This run uses the ASAP7 PDK with modified .lib files. The gates' delay, capacitance and power values were changed, so the results differ from those of the original ASAP7. The other PDK files (.lef, .gds, wire RC) are unchanged.

### src/rtl/jtag_pkg.sv
// Shared TAP definitions: state encoding, instruction codes, DR select.
package jtag_pkg;

    localparam int unsigned IR_WIDTH = 4;

    typedef enum logic [3:0] {
        EXIT2_DR         = 4'h0,
        EXIT1_DR         = 4'h1,
        SHIFT_DR         = 4'h2,
        PAUSE_DR         = 4'h3,
        SELECT_IR        = 4'h4,
        UPDATE_DR        = 4'h5,
        CAPTURE_DR       = 4'h6,
        SELECT_DR        = 4'h7,
        EXIT2_IR         = 4'h8,
        EXIT1_IR         = 4'h9,
        SHIFT_IR         = 4'hA,
        PAUSE_IR         = 4'hB,
        RUN_TEST_IDLE    = 4'hC,
        UPDATE_IR        = 4'hD,
        CAPTURE_IR       = 4'hE,
        TEST_LOGIC_RESET = 4'hF
    } tap_state_t;

    localparam logic [IR_WIDTH-1:0] INSTR_IDCODE  = 4'b0001;
    localparam logic [IR_WIDTH-1:0] INSTR_USERREG = 4'b0010;
    localparam logic [IR_WIDTH-1:0] INSTR_BYPASS  = 4'b1111;
    localparam logic [IR_WIDTH-1:0] IR_CAPTURE    = 4'b0001;

    typedef enum logic [1:0] {
        DR_BYPASS,
        DR_IDCODE,
        DR_USER
    } dr_sel_t;

endpackage

### src/rtl/jtag_edge_sync.sv
// Synchronises the raw JTAG pins into clk and turns synced TCK transitions
// into single-cycle rise/fall pulses.
module jtag_edge_sync #(
    parameter int unsigned SYNC_STAGES = 2
) (
    input  logic clk,
    input  logic rst,
    input  logic tck,
    input  logic tms,
    input  logic tdi,
    output logic tck_rise,
    output logic tck_fall,
    output logic tms_sync,
    output logic tdi_sync
);

    logic [SYNC_STAGES-1:0] tck_chain;
    logic [SYNC_STAGES-1:0] tms_chain;
    logic [SYNC_STAGES-1:0] tdi_chain;
    logic                   tck_prev;

    // Equal-depth chains keep TMS/TDI aligned with the synced TCK edge.
    always_ff @(posedge clk) begin
        if (rst) begin
            tck_chain <= '0;
            tms_chain <= '0;
            tdi_chain <= '0;
            tck_prev  <= 1'b0;
        end else begin
            tck_chain <= {tck_chain[SYNC_STAGES-2:0], tck};
            tms_chain <= {tms_chain[SYNC_STAGES-2:0], tms};
            tdi_chain <= {tdi_chain[SYNC_STAGES-2:0], tdi};
            tck_prev  <= tck_chain[SYNC_STAGES-1];
        end
    end

    assign tck_rise = tck_chain[SYNC_STAGES-1] & ~tck_prev;
    assign tck_fall = ~tck_chain[SYNC_STAGES-1] & tck_prev;
    assign tms_sync = tms_chain[SYNC_STAGES-1];
    assign tdi_sync = tdi_chain[SYNC_STAGES-1];

endmodule

### src/rtl/jtag_tap_oversampled.sv
// Oversampled IEEE 1149.1 TAP with IR, IDCODE and BYPASS registers.
// Define JTAG_TAP_USERREG_EN to add the 8-bit USERREG data register.
module jtag_tap_oversampled
    import jtag_pkg::*;
#(
    parameter logic [31:0] IDCODE      = 32'h3BA0_0477,
    parameter int unsigned SYNC_STAGES = 2
) (
    input  logic                clk,
    input  logic                rst,
    input  logic                tck,
    input  logic                tms,
    input  logic                tdi,
    output logic                tdo,
    output logic                tdo_oe,
    output logic [3:0]          tap_state,
    output logic [IR_WIDTH-1:0] ir,
    output logic [7:0]          user_reg
);

    logic tck_rise, tck_fall, tms_sync, tdi_sync;

    jtag_edge_sync #(.SYNC_STAGES(SYNC_STAGES)) u_sync (
        .clk      (clk),
        .rst      (rst),
        .tck      (tck),
        .tms      (tms),
        .tdi      (tdi),
        .tck_rise (tck_rise),
        .tck_fall (tck_fall),
        .tms_sync (tms_sync),
        .tdi_sync (tdi_sync)
    );

    tap_state_t          state_q, state_d;
    logic [IR_WIDTH-1:0] ir_q, ir_sr;
    logic [31:0]         id_sr;
    logic                bypass_sr;
    logic                dr_lsb;
    logic                tdo_q, tdo_oe_q;
    dr_sel_t             dr_sel;

    always_comb begin
        dr_sel = DR_BYPASS;
        case (ir_q)
            INSTR_IDCODE:  dr_sel = DR_IDCODE;
`ifdef JTAG_TAP_USERREG_EN
            INSTR_USERREG: dr_sel = DR_USER;
`endif
            default:       dr_sel = DR_BYPASS;
        endcase
    end

    always_ff @(posedge clk) begin
        if (rst) state_q <= TEST_LOGIC_RESET;
        else     state_q <= state_d;
    end

    always_comb begin
        state_d = state_q;
        if (tck_rise) begin
            case (state_q)
                TEST_LOGIC_RESET: state_d = tms_sync ? TEST_LOGIC_RESET : RUN_TEST_IDLE;
                RUN_TEST_IDLE:    state_d = tms_sync ? SELECT_DR : RUN_TEST_IDLE;
                SELECT_DR:        state_d = tms_sync ? SELECT_IR : CAPTURE_DR;
                CAPTURE_DR:       state_d = tms_sync ? EXIT1_DR  : SHIFT_DR;
                SHIFT_DR:         state_d = tms_sync ? EXIT1_DR  : SHIFT_DR;
                EXIT1_DR:         state_d = tms_sync ? UPDATE_DR : PAUSE_DR;
                PAUSE_DR:         state_d = tms_sync ? EXIT2_DR  : PAUSE_DR;
                EXIT2_DR:         state_d = tms_sync ? UPDATE_DR : SHIFT_DR;
                UPDATE_DR:        state_d = tms_sync ? SELECT_DR : RUN_TEST_IDLE;
                SELECT_IR:        state_d = tms_sync ? TEST_LOGIC_RESET : CAPTURE_IR;
                CAPTURE_IR:       state_d = tms_sync ? EXIT1_IR  : SHIFT_IR;
                SHIFT_IR:         state_d = tms_sync ? EXIT1_IR  : SHIFT_IR;
                EXIT1_IR:         state_d = tms_sync ? UPDATE_IR : PAUSE_IR;
                PAUSE_IR:         state_d = tms_sync ? EXIT2_IR  : PAUSE_IR;
                EXIT2_IR:         state_d = tms_sync ? UPDATE_IR : SHIFT_IR;
                UPDATE_IR:        state_d = tms_sync ? SELECT_DR : RUN_TEST_IDLE;
                default:          state_d = TEST_LOGIC_RESET;
            endcase
        end
    end

    // Capture/shift/update act on the rising edge that leaves the state.
    always_ff @(posedge clk) begin
        if (rst) begin
            ir_q      <= INSTR_IDCODE;
            ir_sr     <= '0;
            id_sr     <= '0;
            bypass_sr <= 1'b0;
        end else if (tck_rise) begin
            case (state_q)
                TEST_LOGIC_RESET: ir_q  <= INSTR_IDCODE;
                CAPTURE_IR:       ir_sr <= IR_CAPTURE;
                SHIFT_IR:         ir_sr <= {tdi_sync, ir_sr[IR_WIDTH-1:1]};
                UPDATE_IR:        ir_q  <= ir_sr;
                CAPTURE_DR: begin
                    if (dr_sel == DR_IDCODE)      id_sr     <= IDCODE;
                    else if (dr_sel == DR_BYPASS) bypass_sr <= 1'b0;
                end
                SHIFT_DR: begin
                    if (dr_sel == DR_IDCODE)      id_sr     <= {tdi_sync, id_sr[31:1]};
                    else if (dr_sel == DR_BYPASS) bypass_sr <= tdi_sync;
                end
                default: ;
            endcase
        end
    end

`ifdef JTAG_TAP_USERREG_EN
    logic [7:0] user_sr, user_q;

    always_ff @(posedge clk) begin
        if (rst) begin
            user_sr <= '0;
            user_q  <= '0;
        end else if (tck_rise && dr_sel == DR_USER) begin
            case (state_q)
                CAPTURE_DR: user_sr <= user_q;
                SHIFT_DR:   user_sr <= {tdi_sync, user_sr[7:1]};
                UPDATE_DR:  user_q  <= user_sr;
                default: ;
            endcase
        end
    end

    assign user_reg = user_q;
`else
    assign user_reg = '0;
`endif

    always_comb begin
        dr_lsb = bypass_sr;
        case (dr_sel)
            DR_IDCODE: dr_lsb = id_sr[0];
`ifdef JTAG_TAP_USERREG_EN
            DR_USER:   dr_lsb = user_sr[0];
`endif
            default:   dr_lsb = bypass_sr;
        endcase
    end

    always_ff @(posedge clk) begin
        if (rst) begin
            tdo_q    <= 1'b0;
            tdo_oe_q <= 1'b0;
        end else if (tck_fall) begin
            if (state_q == SHIFT_IR) begin
                tdo_q    <= ir_sr[0];
                tdo_oe_q <= 1'b1;
            end else if (state_q == SHIFT_DR) begin
                tdo_q    <= dr_lsb;
                tdo_oe_q <= 1'b1;
            end else begin
                tdo_oe_q <= 1'b0;
            end
        end
    end

    assign tdo       = tdo_q;
    assign tdo_oe    = tdo_oe_q;
    assign tap_state = state_q;
    assign ir        = ir_q;

endmodule

### config.mk
export PLATFORM = asap7
export DESIGN_NAME = jtag_tap_oversampled
export DESIGN_NICKNAME = d
export VERILOG_FILES = /design/src/rtl/jtag_pkg.sv /design/src/rtl/jtag_edge_sync.sv /design/src/rtl/jtag_tap_oversampled.sv
export SDC_FILE = /design/constraint.sdc
export NUM_CORES = 1
export LEC_CHECK = 0
export ABC_AREA = 1
export ABC_CLOCK_PERIOD_IN_PS = 400
export BUFFER_PORTS_ARGS = -buffer_cell BUFx2_ASAP7_75t_R
export CORE_ASPECT_RATIO = 1.25
export CORE_UTILIZATION = 61
export CORNER = TC
export DETAILED_ROUTE_END_ITERATION = 8
export PLACE_DENSITY = 0.84
export SYNTH_ARGS = -nofsm -noshare
export SYNTH_HDL_FRONTEND = slang
export SYNTH_SLANG_ARGS = --single-unit
export TC_NLDM_LIB_FILES = /design/modified/asap7sc7p5t_AO_RVT_TT_nldm_211120.lib /design/modified/asap7sc7p5t_INVBUF_RVT_TT_nldm_220122.lib /design/modified/asap7sc7p5t_OA_RVT_TT_nldm_211120.lib /design/modified/asap7sc7p5t_SIMPLE_RVT_TT_nldm_211120.lib /design/modified/asap7sc7p5t_SEQ_RVT_TT_nldm_220123.lib
export TNS_END_PERCENT = 20
### constraint.sdc
# times in ps, capacitances in fF
create_clock -name clk -period 400 [get_ports clk]
set_clock_uncertainty 5 [all_clocks]
set_input_delay 60 -clock clk [delete_from_list [all_inputs] [get_ports clk]]
set_output_delay 60 -clock clk [all_outputs]
set_load 2 [all_outputs]
### asap7_excerpts/config.mk
# From asap7/config.mk (excerpt)
# The design's config.mk overrides what is set with ?=.
export DONT_USE_CELLS          = *x1p*_ASAP7* *xp*_ASAP7*
export DONT_USE_CELLS          += SDF* ICG*
export IO_PLACER_H             ?= M4
export IO_PLACER_V             ?= M5
export PLACE_DENSITY ?= 0.60
export MIN_ROUTING_LAYER       ?= M2
export MIN_CLK_ROUTING_LAYER   ?= M4
export MAX_ROUTING_LAYER       ?= M7
### asap7_excerpts/tech.lef
# From asap7/lef/asap7_tech_1x_201209.lef (excerpt)
LAYER M1
  TYPE ROUTING ;
  DIRECTION VERTICAL ;
  PITCH 0.036 ;
  WIDTH 0.018 ;
END M1
LAYER M2
  TYPE ROUTING ;
  DIRECTION HORIZONTAL ;
  WIDTH 0.018 ;
  PITCH 0.045 0.036 ;
END M2
LAYER M3
  TYPE ROUTING ;
  DIRECTION VERTICAL ;
  PITCH 0.036 ;
  WIDTH 0.018 ;
END M3
LAYER M4
  TYPE ROUTING ;
  DIRECTION HORIZONTAL ;
  PITCH 0.048 ;
  WIDTH 0.024 ;
END M4
LAYER M5
  TYPE ROUTING ;
  DIRECTION VERTICAL ;
  PITCH 0.048 ;
  WIDTH 0.024 ;
END M5
LAYER M6
  TYPE ROUTING ;
  DIRECTION HORIZONTAL ;
  PITCH 0.064 ;
  WIDTH 0.032 ;
END M6
LAYER M7
  TYPE ROUTING ;
  DIRECTION VERTICAL ;
  PITCH 0.064 ;
  WIDTH 0.032 ;
  TYPE ROUTING ;
  DIRECTION VERTICAL ;
END M7
# From asap7/lef/asap7sc7p5t_28_R_1x_220121a.lef (excerpt)
SITE asap7sc7p5t
  CLASS CORE ;
  SIZE 0.054 BY 0.270 ;
END asap7sc7p5t
### asap7_excerpts/setRC.tcl
# From asap7/setRC.tcl (excerpt)
# kohm/um and fF/um, for estimates until the routed wires are extracted.
set_layer_rc -layer M2 -resistance 4.62311E-02 -capacitance 1.84542E-01
set_layer_rc -layer M3 -resistance 3.63251E-02 -capacitance 1.53955E-01
set_layer_rc -layer M4 -resistance 2.03083E-02 -capacitance 1.89434E-01
set_layer_rc -layer M5 -resistance 1.93005E-02 -capacitance 1.71593E-01
set_layer_rc -layer M6 -resistance 1.18619E-02 -capacitance 1.76146E-01
set_layer_rc -layer M7 -resistance 1.25311E-02 -capacitance 1.47030E-01
set_wire_rc -signal -resistance 3.23151E-02 -capacitance 1.73323E-01
set_wire_rc -clock -resistance 5.13971E-02 -capacitance 1.44549E-01
### asap7_excerpts/modified/cells.lib
/* modified .lib: these are not the original PDK's values */
/* Excerpt of the modified library that the flow read. It holds, for a selection of cell families,
   the type with the most instances after synthesis (run 1). Some cells of the worst setup path
   after layout (run 1) are included. Some of that path's arcs have their delay table, with only the
   index points near the path's slews and loads. The other tables are samples, cut to their first
   index points. Units and nominal conditions, the same in each file, are given once. Other cells,
   attributes and tables are omitted. */
/* /design/modified/asap7sc7p5t_AO_RVT_TT_nldm_211120.lib (modified) */
library (asap7sc7p5t_AO_RVT_TT_nldm_211120) {
  delay_model : table_lookup;
  capacitive_load_unit (1,ff);
  leakage_power_unit : "1pW";
  time_unit : "1ps";
  voltage_unit : "1V";
  nom_voltage : 0.7;
  lu_table_template (delay_template_7x7_x1) {
    variable_1 : input_net_transition;
    variable_2 : total_output_net_capacitance;
  }
  power_lut_template (power_template_7x7_x1) {
    variable_1 : input_transition_time;
    variable_2 : total_output_net_capacitance;
  }
  cell (AO21x1_ASAP7_75t_R) {
    area : 0.08748;
    leakage_power () {
      value : 205.053;
    }
    pin (Y) {
      direction : output;
      function : "(A1 * A2) + (B)";
      max_capacitance : 46.08;
      timing () {
        related_pin : "A1";
        timing_sense : positive_unate;
        timing_type : combinational;
        cell_rise (delay_template_7x7_x1) {
          index_1 ("5, 10, 20");
          index_2 ("0.72, 1.44");
          values ( \
            "17.6699, 21.1381", \
            "18.844, 22.3105", \
            "21.0007, 24.4709" \
          );
        }
      }
      internal_power () {
        related_pin : "B";
        when : "(!A1 * !A2)";
        rise_power (power_template_7x7_x1) {
          index_1 ("5, 10");
          index_2 ("0.72, 1.44, 2.88");
          values ( \
            "0.143522, 0.149279, 0.153992", \
            "0.137615, 0.143047, 0.147933" \
          );
        }
      }
    }
    pin (A1) {
      direction : input;
      capacitance : 0.650549;
    }
    pin (A2) {
      direction : input;
      capacitance : 0.666923;
    }
    pin (B) {
      direction : input;
      capacitance : 0.667762;
    }
  }
}
/* /design/modified/asap7sc7p5t_INVBUF_RVT_TT_nldm_220122.lib (modified) */
library (asap7sc7p5t_INVBUF_RVT_TT_nldm_211120) {
  lu_table_template (delay_template_7x7_x1) {
    variable_1 : input_net_transition;
    variable_2 : total_output_net_capacitance;
  }
  cell (BUFx2_ASAP7_75t_R) {
    area : 0.0729;
    leakage_power () {
      value : 121.419;
    }
    pin (Y) {
      direction : output;
      function : "A";
      max_capacitance : 92.16;
    }
    pin (A) {
      direction : input;
      capacitance : 0.662506;
    }
  }
  cell (BUFx3_ASAP7_75t_R) {
    area : 0.08748;
    pin (Y) {
      direction : output;
      function : "A";
      max_capacitance : 92.16;
      timing () {
        related_pin : "A";
        timing_sense : positive_unate;
        timing_type : combinational;
        cell_rise (delay_template_7x7_x1) {
          index_1 ("20, 40, 80");
          index_2 ("1.44, 2.88");
          values ( \
            "31.2109, 34.839", \
            "39.2095, 42.9456", \
            "50.0054, 53.9449" \
          );
        }
      }
    }
    pin (A) {
      direction : input;
      capacitance : 0.780692;
    }
  }
  cell (BUFx6f_ASAP7_75t_R) {
    area : 0.1458;
    pin (Y) {
      direction : output;
      function : "A";
      max_capacitance : 184.32;
      timing () {
        related_pin : "A";
        timing_sense : positive_unate;
        timing_type : combinational;
        cell_fall (delay_template_7x7_x1) {
          index_1 ("40, 80");
          index_2 ("2.88, 5.76");
          values ( \
            "41.7288, 45.2915", \
            "54.4351, 58.3133" \
          );
        }
      }
    }
    pin (A) {
      direction : input;
      capacitance : 1.49156;
    }
  }
  cell (INVx1_ASAP7_75t_R) {
    area : 0.04374;
    leakage_power () {
      value : 62.9253;
    }
    pin (Y) {
      direction : output;
      function : "!A";
      max_capacitance : 46.08;
    }
    pin (A) {
      direction : input;
      capacitance : 0.595131;
    }
  }
  cell (INVx3_ASAP7_75t_R) {
    area : 0.0729;
    pin (Y) {
      direction : output;
      function : "!A";
      max_capacitance : 92.16;
      timing () {
        related_pin : "A";
        timing_sense : negative_unate;
        timing_type : combinational;
        cell_rise (delay_template_7x7_x1) {
          index_1 ("10, 20");
          index_2 ("2.88, 5.76, 11.52");
          values ( \
            "13.2899, 18.661, 29.3528", \
            "17.6585, 23.9273, 34.5593" \
          );
        }
      }
    }
    pin (A) {
      direction : input;
      capacitance : 1.69619;
    }
  }
}
/* /design/modified/asap7sc7p5t_OA_RVT_TT_nldm_211120.lib (modified) */
library (asap7sc7p5t_OA_RVT_TT_nldm_211120) {
  lu_table_template (delay_template_7x7_x1) {
    variable_1 : input_net_transition;
    variable_2 : total_output_net_capacitance;
  }
  cell (OAI21x1_ASAP7_75t_R) {
    area : 0.11664;
    leakage_power () {
      value : 130.279;
    }
    pin (Y) {
      direction : output;
      function : "(!A1 * !A2) + (!B)";
      max_capacitance : 46.08;
      timing () {
        related_pin : "A1";
        timing_sense : negative_unate;
        timing_type : combinational;
        cell_rise (delay_template_7x7_x1) {
          index_1 ("5, 10, 20");
          index_2 ("0.72, 1.44, 2.88");
          values ( \
            "14.9808, 19.113, 27.3139", \
            "17.1805, 21.3542, 29.6068", \
            "21.743, 26.1334, 34.4147" \
          );
        }
      }
    }
    pin (A1) {
      direction : input;
      capacitance : 1.23476;
    }
    pin (A2) {
      direction : input;
      capacitance : 1.05727;
    }
    pin (B) {
      direction : input;
      capacitance : 1.38827;
    }
  }
}
/* /design/modified/asap7sc7p5t_SIMPLE_RVT_TT_nldm_211120.lib (modified) */
library (asap7sc7p5t_SIMPLE_RVT_TT_nldm_211120) {
  lu_table_template (delay_template_7x7_x1) {
    variable_1 : input_net_transition;
    variable_2 : total_output_net_capacitance;
  }
  power_lut_template (power_template_7x7_x1) {
    variable_1 : input_transition_time;
    variable_2 : total_output_net_capacitance;
  }
  cell (AND3x1_ASAP7_75t_R) {
    area : 0.08748;
    leakage_power () {
      value : 170.284;
    }
    pin (Y) {
      direction : output;
      function : "(A * B * C)";
      max_capacitance : 46.08;
      timing () {
        related_pin : "A";
        timing_sense : positive_unate;
        timing_type : combinational;
        cell_rise (delay_template_7x7_x1) {
          index_1 ("5, 10");
          index_2 ("0.72, 1.44, 2.88");
          values ( \
            "23.2174, 27.2267, 34.0835", \
            "24.5909, 28.6504, 35.4284" \
          );
        }
      }
    }
    pin (A) {
      direction : input;
      capacitance : 0.55437;
    }
    pin (B) {
      direction : input;
      capacitance : 0.519834;
    }
    pin (C) {
      direction : input;
      capacitance : 0.519153;
    }
  }
  cell (NAND3x1_ASAP7_75t_R) {
    area : 0.16038;
    leakage_power () {
      value : 112.307;
    }
    pin (Y) {
      direction : output;
      function : "(!A) + (!B) + (!C)";
      max_capacitance : 46.08;
      timing () {
        related_pin : "A";
        timing_sense : negative_unate;
        timing_type : combinational;
        cell_rise (delay_template_7x7_x1) {
          index_1 ("5, 10, 20");
          index_2 ("0.72, 1.44");
          values ( \
            "12.6356, 16.7856", \
            "14.7658, 18.9396", \
            "19.1273, 23.4542" \
          );
        }
      }
      internal_power () {
        related_pin : "C";
        rise_power (power_template_7x7_x1) {
          index_1 ("5, 10, 20");
          index_2 ("0.72, 1.44, 2.88");
          values ( \
            "0.796062, 0.795984, 0.79525", \
            "0.781005, 0.78476, 0.786277", \
            "0.772582, 0.768853, 0.773813" \
          );
        }
      }
    }
    pin (A) {
      direction : input;
      capacitance : 1.34532;
    }
    pin (B) {
      direction : input;
      capacitance : 1.31074;
    }
    pin (C) {
      direction : input;
      capacitance : 1.25632;
    }
  }
  cell (NOR2x1_ASAP7_75t_R) {
    area : 0.08748;
    leakage_power () {
      value : 97.6547;
    }
    pin (Y) {
      direction : output;
      function : "(!A * !B)";
      max_capacitance : 46.08;
      timing () {
        related_pin : "A";
        timing_sense : negative_unate;
        timing_type : combinational;
        cell_rise (delay_template_7x7_x1) {
          index_1 ("5, 10");
          index_2 ("0.72, 1.44, 2.88");
          values ( \
            "11.5852, 15.0874, 21.9867", \
            "13.4621, 16.9919, 23.9271" \
          );
        }
      }
    }
    pin (A) {
      direction : input;
      capacitance : 1.1015;
    }
    pin (B) {
      direction : input;
      capacitance : 1.1189;
    }
  }
  cell (OR4x1_ASAP7_75t_R) {
    area : 0.10206;
    leakage_power () {
      value : 162.553;
    }
    pin (Y) {
      direction : output;
      function : "(A) + (B) + (C) + (D)";
      max_capacitance : 46.08;
      timing () {
        related_pin : "A";
        timing_sense : positive_unate;
        timing_type : combinational;
        cell_rise (delay_template_7x7_x1) {
          index_1 ("5, 10");
          index_2 ("0.72, 1.44");
          values ( \
            "15.1161, 18.5497", \
            "17.0144, 20.4317" \
          );
        }
      }
    }
    pin (A) {
      direction : input;
      capacitance : 0.661754;
    }
    pin (B) {
      direction : input;
      capacitance : 0.612559;
    }
    pin (C) {
      direction : input;
      capacitance : 0.608032;
    }
    pin (D) {
      direction : input;
      capacitance : 0.629628;
    }
  }
  cell (TIELOx1_ASAP7_75t_R) {
    area : 0.04374;
    leakage_power () {
      value : 2.31783;
    }
    pin (L) {
      direction : output;
      function : "0";
    }
  }
}
/* /design/modified/asap7sc7p5t_SEQ_RVT_TT_nldm_220123.lib (modified) */
library (asap7sc7p5t_SEQ_RVT_TT_nldm_220123) {
  lu_table_template (delay_template_7x7) {
    variable_1 : input_net_transition;
    variable_2 : total_output_net_capacitance;
  }
  power_lut_template (passive_power_template_7x1) {
    variable_1 : input_transition_time;
  }
  cell (DFFHQNx1_ASAP7_75t_R) {
    area : 0.2916;
    leakage_power () {
      value : 314.74;
    }
    pin (QN) {
      direction : output;
      function : "IQN";
      max_capacitance : 46.08;
      timing () {
        related_pin : "CLK";
        timing_sense : non_unate;
        timing_type : rising_edge;
        cell_fall (delay_template_7x7) {
          index_1 ("80, 160");
          index_2 ("0.72, 1.44, 2.88, 5.76");
          values ( \
            "77.7777, 84.1866, 94.3343, 109.51", \
            "90.5494, 96.9159, 107.06, 122.237" \
          );
        }
      }
    }
    pin (CLK) {
      direction : input;
      capacitance : 0.674125;
      internal_power () {
        when : "(!D * !QN)";
        fall_power (passive_power_template_7x1) {
          index_1 ("5, 10, 20");
          values ( \
            "0.734511, 0.730118, 0.722568" \
          );
        }
      }
    }
    pin (D) {
      direction : input;
      capacitance : 0.793527;
    }
    ff (IQN,IQNN) {
      clocked_on : "CLK";
      next_state : "!D";
    }
  }
}
The following results are with the modified .lib, not the original.
---- After elaboration in Yosys (flattened, before gate mapping) ----
Cells that the tools add are included.
word-level totals
  flip-flop bits (word level) ............. 54
  output and inout port bits .............. 18
  logic and storage cells ................. 81
cells by class
  eq/ne operators ......................... 23
  multiplexer cells ....................... 29
  bitwise logic cells ..................... 4
  reductions and logical operators ........ 14
operators with widths
  kind                                                  count
  two-way mux 32 bit                                    2
  case mux 32 bit (2 select lines)                      1
  case mux 4 bit (12 select lines)                      1
  equality test 4 bit (second input constant)           8
  equality test 4 x 3 -> 1 bit (second input constant)  4
  case mux 4 bit (2 select lines)                       2
  two-way mux 2 bit                                     6
  two-way mux 3 bit                                     4
  inequality test 2 bit (second input constant)         6
  two-way mux 1 bit                                     11
  equality test 4 x 1 -> 1 bit (second input constant)  2
  equality test 4 x 2 -> 1 bit (second input constant)  2
  nonzero test 2 bit                                    4
  AND reduction 2 bit                                   3
  AND reduction 6 bit                                   1
  zero test 4 bit                                       1
  two-way mux 4 bit                                     1
  AND reduction 4 bit                                   1
  OR reduction 2 bit                                    2
  OR reduction 3 bit                                    1
  AND 1 bit                                             2
  equality test 2 x 1 -> 1 bit (second input constant)  1
  zero test 2 bit                                       1
  inverter 1 bit                                        2
  case mux 1 bit (2 select lines)                       1

---- Depth between registers and ports, before layout ----
Gate-level depths: netlist (run 1).
  depth in word-level cells ............... 6
  mapped depth ............................ 7
  mapped depth without buffers ............ 7

---- Hierarchy ----
Synthesis (run 1) repeated with hierarchy kept, for this count alone.
unflattened totals
  cell total of the unflattened synthesis .. 342
  area total of the unflattened synthesis .. 41.072 um^2
modules (own cells, without submodules)
  module                instances  cells an instance  area an instance (um^2)  sequential area each (um^2)
  jtag_tap_oversampled  1          318                37.791                   13.705
  jtag_edge_sync        1          24                 3.280                    2.041

---- Worst setup path before layout (run 1) ----
Ideal clock, no wire load.
  kind .................................... reg2reg
  start ................................... register state_q[0], in the netlist tap_state[0]
  end ..................................... register id_sr[13]
  library setup time ...................... 22.4 ps
  data arrival time ....................... 310.7 ps
  required time ........................... 372.6 ps
  slack ................................... 61.9 ps
  stages on the path, launching flop included .. 8
  buffers on the path ..................... 2
  period minus slack after synthesis ...... 338.1 ps
  path through ............................ DFFHQNx1 > INVx6 > NOR2x2 > AND3x4 > BUFx12f > BUFx12f > AO21x1 > AOI21x1
between the ends
  longest elaborated chain between the ends .. 3
  elaborated cells between the ends (all ways) .. 7
  classes of those cells .................. eq/ne: 4; mux: 1; reduce/logical: 2
ends and longest elaborated chain
  element                                                                              RTL line                     source
  from (decl)                                                                          jtag_tap_oversampled.sv:35   tap_state_t state_q, state_d;
  from (signal assigned)                                                               jtag_tap_oversampled.sv:56   else state_q <= state_d;
  equality test 4 x 3 -> 1 bit / equality test 4 x 2 -> 1 bit (equally long branches)  jtag_tap_oversampled.sv:92   case (state_q)
  inequality test 2 bit (no source line) / nonzero test 2 bit (equally long branches)  n/a
  AND reduction 4 bit (no source line)                                                 n/a
  to (signal assigned)                                                                 jtag_tap_oversampled.sv:102  if (dr_sel == DR_IDCODE) id_sr <= {tdi_sync, id_sr[31:1]};
  to (decl)                                                                            jtag_tap_oversampled.sv:37   logic [31:0] id_sr;
Parallel ways exist; a longest one is shown, timed or not.
A chain may end at the register's enable or synchronous reset.

---- Worst setup path after layout (run 1) ----
  start ................................... register state_q[1], in the netlist tap_state[1]
  end ..................................... output port tap_state[1]
RTL lines
  element    RTL line                    source
  to (decl)  jtag_tap_oversampled.sv:16  output logic [3:0] tap_state,
No word-level cell between the ends.

---- The excerpt's cells in the synthesized netlist (run 1) ----
instances and area
  library cell                   count  total area (um^2)
  DFFHQNx1                       54     15.746
  NAND3x1                        46     7.377
  AO21x1                         45     3.937
  INVx1                          32     1.400
  AND3x1                         25     2.187
  BUFx2                          21     1.531
  NOR2x1                         17     1.487
  OAI21x1                        3      0.350
  OR4x1                          3      0.306
  BUFx3                          2      0.175
  BUFx6f                         1      0.146
  TIELOx1                        1      0.044
  types not in the excerpt (20)  88     10.920
  total                          338    45.606

---- Worst setup path after layout (run 1), arc by arc ----
Loads are pin plus wire capacitance. Wire resistance can move a delay away from a plain table lookup.
start of the path
  kind .................................... reg2out
  clock arrival at the launching flip-flop .. 110.6 ps
arcs
  library cell  pins       transitions   input wire delay (ps)  input transition (ps)  load (fF)  cell delay (ps)  arrival at the output (ps)
  DFFHQNx1      CLK -> QN  rise -> fall  0.0                    102.6                  2.68       96.4             207.0
  BUFx6f        A -> Y     fall -> fall  0.2                    41.7                   5.57       45.4             252.6
  INVx3         A -> Y     fall -> rise  0.6                    18.9                   7.88       27.0             280.2
  BUFx3         A -> Y     rise -> rise  0.5                    38.6                   2.14       40.4             321.0
at the end point
  data arrival time ....................... 321.2 ps
  required time ........................... 335.0 ps
  slack ................................... 13.8 ps

The following results are with the modified .lib, not the original.
==> summary.txt, run 1 <==
Clock tree
  • CTS clk-pin slew, worst paths: around 100 ps
  • H-tree depth: 2
  • CTS tree: done
  • Clock latency on the worst-skew pair: 111 ps
  • Root buffer cell: BUFx2
  • CTS Buffer Depth: 2
  • CTS buffer count: 5
  • Clock net sink count: 54

Drt
  • Pre-antenna DRT Iters: 3
  • Detailed Route WL: 635 um
  • Final ANT Viol Nets: 0
  • Wirelength per Cell: approximately 1.5 um
  • Routed wl M3: 331 um
  • Drt drc: 0
  • DRT M2 WL: 249 um
  • Vias/cell: 6.48
  • Via count: between 2k and 3k
  • M4 WL post-DR: 33 um
  • Drt initial violations: 103

GRT
  • Total gr overflow: 0
  • GR Layer Usage M4: 1.83%
  • Tot GR Track Use: 6.99%
  • GRT busiest layer: M3
  • M2 Use GR: 14.9%
  • M3 Track Usage GR: 14.9%
  • Largest net degree at the start of global routing: 33
  • First-pass GRT wire length: 1090 um
  • Vias in the first global route: 2617

Worst setup path
  • Crit-path cells: BUFx6f > INVx3 > BUFx3
  • R2r setup slk: ~25 ps
  • Worst Path Buf+Inv: 3
  • Crit path from: tap_state[1]
  • Crit Path Max Fanout: 9
  • CP arrival: 321 ps
  • Largest stage delay on the critical path: 96 ps
  • Worst r2r path cells: 6
  • Endpoint type of the worst setup path: output pin
  • CP max stage cell: DFFHQNx1
  • R2R Path End: ir_sr[1]
  • CP top delay family: buffers and inverters
  • Critical path type: flop to output pin
  • Req. time, crit path: ~340 ps
  • R2R Path Start: tap_state[0]
  • Startpoint types: flop

Yosys
  • Post-Syn Instances: 338
  • Post-synth cell types: 32
  • Synth Warn #: 1
  • Synth Area per Inst: 0.135 um2
  • Synth Register Bits: 54
  • Sequential area share after synthesis: 34.5%
  • Mapped Area: 45.6 um2

Timing
  • # setup viols final: 0
  • Worst slew pin tran: 166 ps
  • FMAX: 2590 MHz
  • Minimum clock period after layout: 386 ps
  • Slew Limit Fails: 0
  • Setup TNS: 0 ps
  • Period utilization: 96.6%
  • Final hold viol count: 0
  • Worst Hold Slack: about 3.9 ps
  • Max-slew headroom: between 40% and 50%

Floorplanning
  • I/O pin total: 23
  • Die area: 114 um2
  • Starting Density: 62.9%
  • Site Rows: 35
  • Die Span X: 9.73 um
  • Height of the die: 11.7 um
  • Placeable Area: 72.5 um2

Power
  • Maximum vdd drop: ~1.8 mV
  • PD cells: 7090 nW/um2
  • Leak: 56.3 nW
  • Total design power: approximately 340 uW

Layout
  • Design Area, Final: 48.2 um2
  • Share of post-route cells with drive strength above 1: between 10% and 20%
  • Layout overhead on the synthesized area: 5.75%
  • Area occupied by multi-input gates: 24.0 um2
  • Register area: 15.8 um2
  • Antenna Cells: 0
  • Nets: 360
  • Fill cells: between 300 and 400

Run status
  • Outcome: complete, no violations

Placed design
  • Port bufs: 14
  • GPL Wtd Cong: ~0.54
  • Hpwl dp: 437 um
  • Placed Area: between 40 and 50 um2

Hold path
  • Worst hold-check path type: primary input to flop
  • Worst Hold Launch: rst
  • Worst hold stages: 3
  • Worst Hold End: ir[1]

Job
  • Max_cap viols: 0
## per-stage QoR
stage,util (%),instances,worst slack [ps]
detailed placement,63.8,406,31.2
floorplan,-,345,61.9
global placement,63.8,406,39.6
finish,66.6,426,13.8
CTS,65.9,422,3.05
global route,66.6,426,-0.570
## report_power, final
group | total [mW] | internal (mW) | switching [mW]
registers | 0.209 | 0.207 | 0.00176
clock network | 0.103 | 0.0320 | 0.0715
logic | 0.0297 | 0.00979 | 0.0199
total | 0.342 | 0.249 | 0.0931
## how the worst max path moves through the flow
| stage | slack [ps] | endpoint | cells past startpoint |
|---|---|---|---|
| floorplan | 62 | id_sr[13] | 7 |
| global placement | 40 | ir_sr[3] | 6 |
| detailed placement | 31 | ir_sr[2] | 6 |
| CTS | 3 | tap_state[2] | 2 |
| global route | -0.6 | tap_state[1] | 3 |
| finish | 14 | tap_state[1] | 3 |
## cell families (layout without fill, tap and decap cells)
group,count (synthesis),in the layout,share of synthesized area (%)
AOI/OAI and AO/OA,94,94,21.3
buffers and inverters,72,83,12.8
DFF,54,54,34.5
other,1,8,0.0959
and+or+nand+nor,117,117,31.2
## worst register-to-register path: stages (launching register included)
cell and delay (ps):
DFFHQNx2 120, INVx6 27, NOR2x2 20, BUFx3 59
NAND3x1 82, AOI21x1 26, NOR2x1 20
## routing by layer
layer	part of all wire, %	vias up
M1	-	1144
M2	39	1502
M3	52	94
M4	5.2	20
M5	3.1	0
M6	0	0
M7	0	-
## cell usage in the layout, fill, tap and decap left out, types with 4 or more instances in the layout
cell,count
AO21x1,45
NAND2x1,11
TIELOx1,8
NAND3x1,46
BUFx3,14
AOI21x1,43
BUFx2,24
NOR2x1,17
DFFHQNx1,52
INVx2,4
BUFx6f,5
AND3x1,25
AND2x2,8
INVx1,30
## area by class of cell
class | count | share of cell area [%]
sequential | 54 | 32.7
tie | 8 | 0.726
timing repair buffer | 38 | 6.92
multi-input combinational | 211 | 49.7
clock buffer | 6 | 0.967
clock inverter | 2 | 0.967
inverter | 37 | 3.78
tap | 70 | 4.23
## cell usage after synthesis (all sizes together)
library cell | n | share of area, %
INV | 37 | 3.9
NAND3 | 48 | 17
OR2 | 1 | 0.19
AND4 | 1 | 0.26
OA21 | 1 | 0.22
AOI22 | 1 | 0.32
OR3 | 1 | 0.19
BUF | 35 | 8.9
DFFHQN | 54 | 35
NOR2 | 18 | 3.6
AO21 | 45 | 8.6
OAI21 | 3 | 0.77
OR4 | 3 | 0.67
AOI211 | 1 | 0.38
AND3 | 26 | 5.2
AND2 | 8 | 1.5
NAND2 | 11 | 2.1
AOI21 | 43 | 11
TIELO | 1 | 0.096
## sequential cells by signal (all words and copies together), names as in the netlist
signal / flops
bypass_sr: 1
id_sr: 32
ir: 4
ir_sr: 4
tap_state: 4
tdo: 1
tdo_oe: 1
u_sync.tck_chain: 2
u_sync.tck_prev: 1
u_sync.tdi_chain: 2
u_sync.tms_chain: 2
## timing repair
item | 4_1_cts | 5_1_grt
resized for setup | 3 | 4
endpoints found under the hold margin | 17 | 0
endpoints found under the setup margin | 3 | 3
setup buffers | 1 | 4
hold buffers | 7 | 0
gates cloned | 0 | 0
(Power assumes the default switching activity.)
==> run 2: changes to the inputs <==
--- a/config.mk
+++ b/config.mk
@@ -9,10 +9,11 @@
 export ABC_CLOCK_PERIOD_IN_PS = 400
 export BUFFER_PORTS_ARGS = -buffer_cell BUFx2_ASAP7_75t_R
 export CORE_ASPECT_RATIO = 1.25
-export CORE_UTILIZATION = 61
+export CORE_UTILIZATION = 62
 export CORNER = TC
+export CTS_BUF_LIST = BUFx8_ASAP7_75t_R
 export DETAILED_ROUTE_END_ITERATION = 8
-export PLACE_DENSITY = 0.84
+export PLACE_DENSITY = 0.85
 export SYNTH_ARGS = -nofsm -noshare
 export SYNTH_HDL_FRONTEND = slang
 export SYNTH_SLANG_ARGS = --single-unit
The following results are with the modified .lib, not the original.
==> summary.txt, run 2 (synthesized netlist as in run 1, its figures left out) <==
GRT
  • Largest net degree at the start of global routing: 33 (unchanged)
  • Vias in the first global route: 2722 (+4.0%)
  • Tot GR Track Use: 7.66% (+0.67 points)
  • Total gr overflow: 0 (unchanged)
  • First-pass GRT wire length: 1140 um (+4.2%)

Layout
  • Layout overhead on the synthesized area: 4.96%
  • Final Util: 66.5% (about the same)
  • Area occupied by multi-input gates: 24.0 um2 (unchanged)
  • Nets: 351 (-2.5%)
  • Fill cells: 390 (+10%)
  • Design Area, Final: 47.9 um2 (-0.76%)
  • Antenna Cells: 0 (unchanged)
  • Commonest non-fill, non-tap cell in the layout: DFFHQNx1
  • Share of post-route cells with drive strength above 1: 16.1% (-3.5 points)
  • Largest register FFs: 32 (unchanged)
  • Register area: 15.7 um2 (-0.19%)
  • Largest Register: id_sr
  • Most frequent cells in the layout: 54 x DFFHQNx1, 46 x NAND3x1, 45 x AO21x1, 43 x AOI21x1, 33 x INVx1
  • Final Non-Filler Cells: 417 (-2.1%)

Worst setup path
  • CP max stage cell: DFFHQNx1
  • Endpoint type of the worst setup path: output pin
  • Worst r2r path cells: 6 (unchanged)
  • Largest stage delay on the critical path: 85 ps (-11 ps)
  • Startpoint types: flop
  • CP arrival: 317 ps (-4 ps)
  • Critical path type: flop to output pin
  • Req. time, crit path: 335 ps (about the same)
  • Crit-path cells: BUFx3 > INVx2 > BUFx2
  • R2r setup slk: 28 ps (+3 ps)
  • Crit Path Max Fanout: 9 (unchanged)
  • R2R Path Start: tap_state[0]
  • R2R Path End: ir_sr[1]

Hold path
  • Worst Hold Launch: rst
  • Worst Hold End: ir[3]
  • Worst hold stages: 2 (-1)
  • Worst hold-check path type: primary input to flop

Placed design
  • Inst Count DP: 406 (unchanged)
  • Hpwl dp: 451 um (+3.1%)
  • Placed Area: 46.3 um2 (+0.13%)
  • Pre-CTS setup slack: 30.7 ps (-0.552 ps)
  • Port bufs: 14 (unchanged)
  • GPL Wtd Cong: 0.521 (-3.8%)

Timing
  • Max-slew headroom: 47.0% (-1.0 points)
  • Worst slew pin tran: 170 ps (+3.27 ps)
  • FMAX: 2620 MHz (+1.1%)
  • Minimum clock period after layout: 382 ps (-4.02 ps)
  • Worst setup margin: 17.8 ps (+4.02 ps)
  • Setup TNS: 0 ps (unchanged)
  • RSZ-0062 raised after global routing: false
  • Period utilization: 95.6% (-1.0 points)
  • Worst Hold Slack: 15.6 ps (+11.7 ps)
  • # setup viols final: 0 (unchanged)
  • Slew Limit Fails: 0 (unchanged)
  • Final hold viol count: 0 (unchanged)

Drt
  • Wirelength per Cell: 1.59 um (+6.8%)
  • Via count: 2786 (+0.94%)
  • Drt initial violations: 72 (-30%)
  • Vias/cell: 6.68 (+3.1%)
  • Final ANT Viol Nets: 0 (unchanged)
  • Drt drc: 0 (unchanged)
  • Pre-antenna DRT Iters: 2 (-1)
  • Detailed Route WL: 664 um (+4.6%)

Floorplanning
  • Die Span X: 9.67 um (-0.64%)
  • Placeable Area: 72.0 um2 (-0.70%)
  • Die area: 112 um2 (-1.3%)
  • Starting Density: 63.4% (+0.45 points)
  • I/O pin total: 23 (unchanged)
  • Height of the die: 11.6 um (-0.66%)
  • Site Rows: 35 (unchanged)

Clock tree
  • Root buffer cell: BUFx8
  • Clock latency on the worst-skew pair: 85 ps (-26 ps)
  • Postcts setup bufs: 0 (-1)
  • CTS Buffer Depth: 2 (unchanged)
  • CTS clk-pin slew, worst paths: 38 ps (-65 ps)
  • CTS tree: done
  • Clock net sink count: 54 (unchanged)
  • CTS buffer count: 5 (unchanged)
  • H-tree depth: 2 (unchanged)

Power
  • Leak: 55.7 nW (-1.1%)
  • Maximum vdd drop: 2.41 mV (+31%)
  • Total design power: 365 uW (+6.9%)
  • PD cells: 7630 nW/um2 (+7.7%)

Job
  • Max_cap viols: 0 (unchanged)

Run status
  • Outcome: complete, no violations
==> run 2: worst max-delay path by stage <==
stage | cells after the start | from | to
6_report | 3 | tap_state[1] | tap_state[1]
5_1_grt | 3 | tap_state[1] | tap_state[1]
4_1_cts | 3 | tap_state[1] | tap_state[1]
3_5_place_dp | 6 | tap_state[0] | ir_sr[1]
3_3_place_gp | 6 | tap_state[0] | ir_sr[2]
2_1_floorplan | 7 | tap_state[0] | id_sr[13]
==> run 2: layout make-up <==
cell class	instances	area share [%]
timing repair buffer	29	5.42
sequential	54	32.9
clock buffer	5	1.83
multi-input combinational	211	50.1
tie	8	0.731
inverter	37	3.72
clock inverter	3	1.07
tap	70	4.26
==> run 2: layer usage <==
layer | wire [um] | global-route usage (%)
M7 | 0 | 0
M6 | 0 | 0
M5 | 18 | 2.05
M4 | 26 | 1.63
M3 | 370 | 17.4
M2 | 248 | 15.6
==> run 2: critical path, delay by kind of cell, from the launching register on <==
kind                   cells  cell delay, ps
DFF                        1              85
buffers and inverters      3             145
==> run 2: timing repair <==
item / 4_1_cts / 5_1_grt
resized for setup: 0 / 0
hold buffers: 3 / 0
hold endpoints to repair: 3 / 0
==> run 2: power breakdown <==
group	switching, mW	internal (mW)	leakage (nW)
combinational	0.0196	0.00829	37.9
sequential	0.00176	0.205	16.2
clock	0.0738	0.0572	1.60
total	0.0951	0.270	55.7
==> run 3: changes to the inputs <==
--- a/config.mk
+++ b/config.mk
@@ -14,6 +14,7 @@
 export CTS_BUF_LIST = BUFx8_ASAP7_75t_R
 export DETAILED_ROUTE_END_ITERATION = 8
 export PLACE_DENSITY = 0.85
+export RECOVER_POWER = 50
 export SYNTH_ARGS = -nofsm -noshare
 export SYNTH_HDL_FRONTEND = slang
 export SYNTH_SLANG_ARGS = --single-unit
The following results are with the modified .lib, not the original.
==> summary.txt, run 3 (synthesized netlist as in run 1, its figures left out) <==
Clock tree
  • Cts repair resizes: 0 (unchanged)
  • CTS clk-pin slew, worst paths: 37 ps (about the same)
  • CTS Buffer Depth: 2 (unchanged)
  • Clock net sink count: 54 (unchanged)
  • Clock latency on the worst-skew pair: 85 ps (about the same)
  • Root buffer cell: BUFx8
  • CTS buffer count: 5 (unchanged)
  • CTS tree: done
  • H-tree depth: 2 (unchanged)

Timing
  • Worst slew pin tran: 168 ps (-1.33 ps)
  • Period utilization: 94.9% (-0.65 points)
  • RSZ-0062 raised after global routing: false
  • Slew Limit Fails: 0 (unchanged)
  • Final hold viol count: 0 (unchanged)
  • Minimum clock period after layout: 380 ps (-2.62 ps)
  • Max-slew headroom: 47.4% (+0.41 points)
  • Setup TNS: 0 ps (unchanged)
  • FMAX: 2630 MHz (+0.69%)
  • # setup viols final: 0 (unchanged)
  • Worst Hold Slack: 18.3 ps (+2.73 ps)

Drt
  • Pre-antenna DRT Iters: 2 (unchanged)
  • Vias/cell: 6.67 (-0.14%)
  • Detailed Route WL: 664 um (unchanged)
  • Via count: 2782 (-0.14%)
  • M4 WL post-DR: 24 um (-7.7%)
  • Drt initial violations: 68 (-5.6%)
  • Wirelength per Cell: 1.59 um (unchanged)
  • DRT M2 WL: 250 um (+0.81%)
  • Final ANT Viol Nets: 0 (unchanged)
  • Routed wl M3: 371 um (+0.27%)
  • Drt drc: 0 (unchanged)

Layout
  • Share of post-route cells with drive strength above 1: 15.0% (-1.2 points)
  • Commonest non-fill, non-tap cell in the layout: DFFHQNx1
  • Final Non-Filler Cells: 417 (unchanged)
  • Layout overhead on the synthesized area: 4.60%
  • Largest Register: id_sr
  • Most frequent cells in the layout: 54 x DFFHQNx1, 46 x NAND3x1, 45 x AO21x1, 43 x AOI21x1, 36 x INVx1
  • Antenna Cells: 0 (unchanged)
  • Fill cells: 394 (+1.0%)
  • Nets: 351 (unchanged)
  • Largest register FFs: 32 (unchanged)

Floorplanning
  • Placeable Area: 72.0 um2 (unchanged)
  • I/O pin total: 23 (unchanged)
  • Starting Density: 63.4% (unchanged)
  • Height of the die: 11.6 um (unchanged)
  • Die Span X: 9.67 um (unchanged)
  • Die area: 112 um2 (unchanged)
  • Site Rows: 35 (unchanged)

Worst setup path
  • CP arrival: 442 ps (+125 ps)
  • Req. time, crit path: 463 ps (+128 ps)
  • Endpoint type of the worst setup path: flop
  • Critical path type: flop to flop
  • Startpoint types: flop
  • Crit Path Max Fanout: 27 (+18)

GRT
  • Tot GR Track Use: 7.66% (unchanged)
  • Vias in the first global route: 2722 (unchanged)
  • Largest net degree at the start of global routing: 33 (unchanged)
  • First-pass GRT wire length: 1140 um (unchanged)
  • Total gr overflow: 0 (unchanged)

Placed design
  • Inst Count DP: 406 (unchanged)
  • Hpwl dp: 451 um (unchanged)
  • GPL Wtd Cong: 0.521 (unchanged)
  • Port bufs: 14 (unchanged)

Job
  • Max_cap viols: 0 (unchanged)

Hold path
  • Worst hold-check path type: primary input to flop

Run status
  • Outcome: complete, no violations

Power
  • Maximum vdd drop: 2.45 mV (+1.5%)
  • Leak: 55.3 nW (-0.77%)
  • PD cells: 7640 nW/um2 (+0.19%)
==> run 3: cell count changes in the layout (fill, tap and decap cells not counted), moves of 2 or more <==
cell and delta:
BUFx3 -2, BUFx2 +2, INVx1 +3, INVx2 -2
==> run 3: timing repair <==
action / CTS / global route
hold endpoints to repair: 3 / 0
setup buffers: 0 / 0
hold buffers: 3 / 0
==> run 3: worst max-delay path, cell delays in order, from the launching register on <==
cell and delay (ps):
DFFHQNx1 106, INVx6 29, NOR2x1 31, BUFx6f 59
NAND3x1 81, AOI21x1 26, NOR2x1 19
==> run 3: cell type report <==
| class | count | area (um2) | share of cell area [%] |
|---|---|---|---|
| multi-input combinational | 211 | 23.9 | 50.1 |
| sequential | 54 | 15.7 | 33.0 |
| timing repair buffer | 29 | 2.57 | 5.38 |
| tap | 70 | 2.04 | 4.28 |
| inverter | 37 | 1.71 | 3.58 |
| clock buffer | 5 | 0.875 | 1.83 |
| clock inverter | 3 | 0.510 | 1.07 |
| tie | 8 | 0.350 | 0.733 |
==> run 3: metrics by stage <==
step	area [um2]	util, %	power, mW	setup WS, ps
final	47.7	66.3	0.365	20.4
after global routing	47.7	66.3	0.371	7.21
after CTS	47.9	66.5	0.366	20.4
after detailed placement	46.3	64.3	0.243	30.7
after global placement	46.3	64.3	0.243	41.4
after floorplan	45.9	-	0.243	61.9
==> run 3: final timing paths <==
path | end | start | cells past startpoint | slack (ps)
max | ir_sr[1] | tap_state[0] | 6 | 20
min | u_sync.tck_chain[0] | tck | 3 | 18
max reg2reg | ir_sr[1] | tap_state[0] | 6 | 20
min reg2reg | u_sync.tck_chain[1] | u_sync.tck_chain[0] | 1 | 59
==> run 3: layer usage <==
layer | share of wire, % | vias to the layer above | GRT usage (%)
M1 | - | 1125 | -
M2 | 38 | 1554 | 15.6
M3 | 56 | 83 | 17.4
M4 | 3.6 | 20 | 1.63
M5 | 2.7 | 0 | 2.05
M6 | 0 | 0 | 0
M7 | 0 | - | 0
==> run 3: report_power, final <==
part | switching, mW | internal [mW] | leakage, nW
Clock | 0.0737 | 0.0572 | 1.60
Sequential | 0.00162 | 0.205 | 16.2
Combinational | 0.0195 | 0.00807 | 37.5
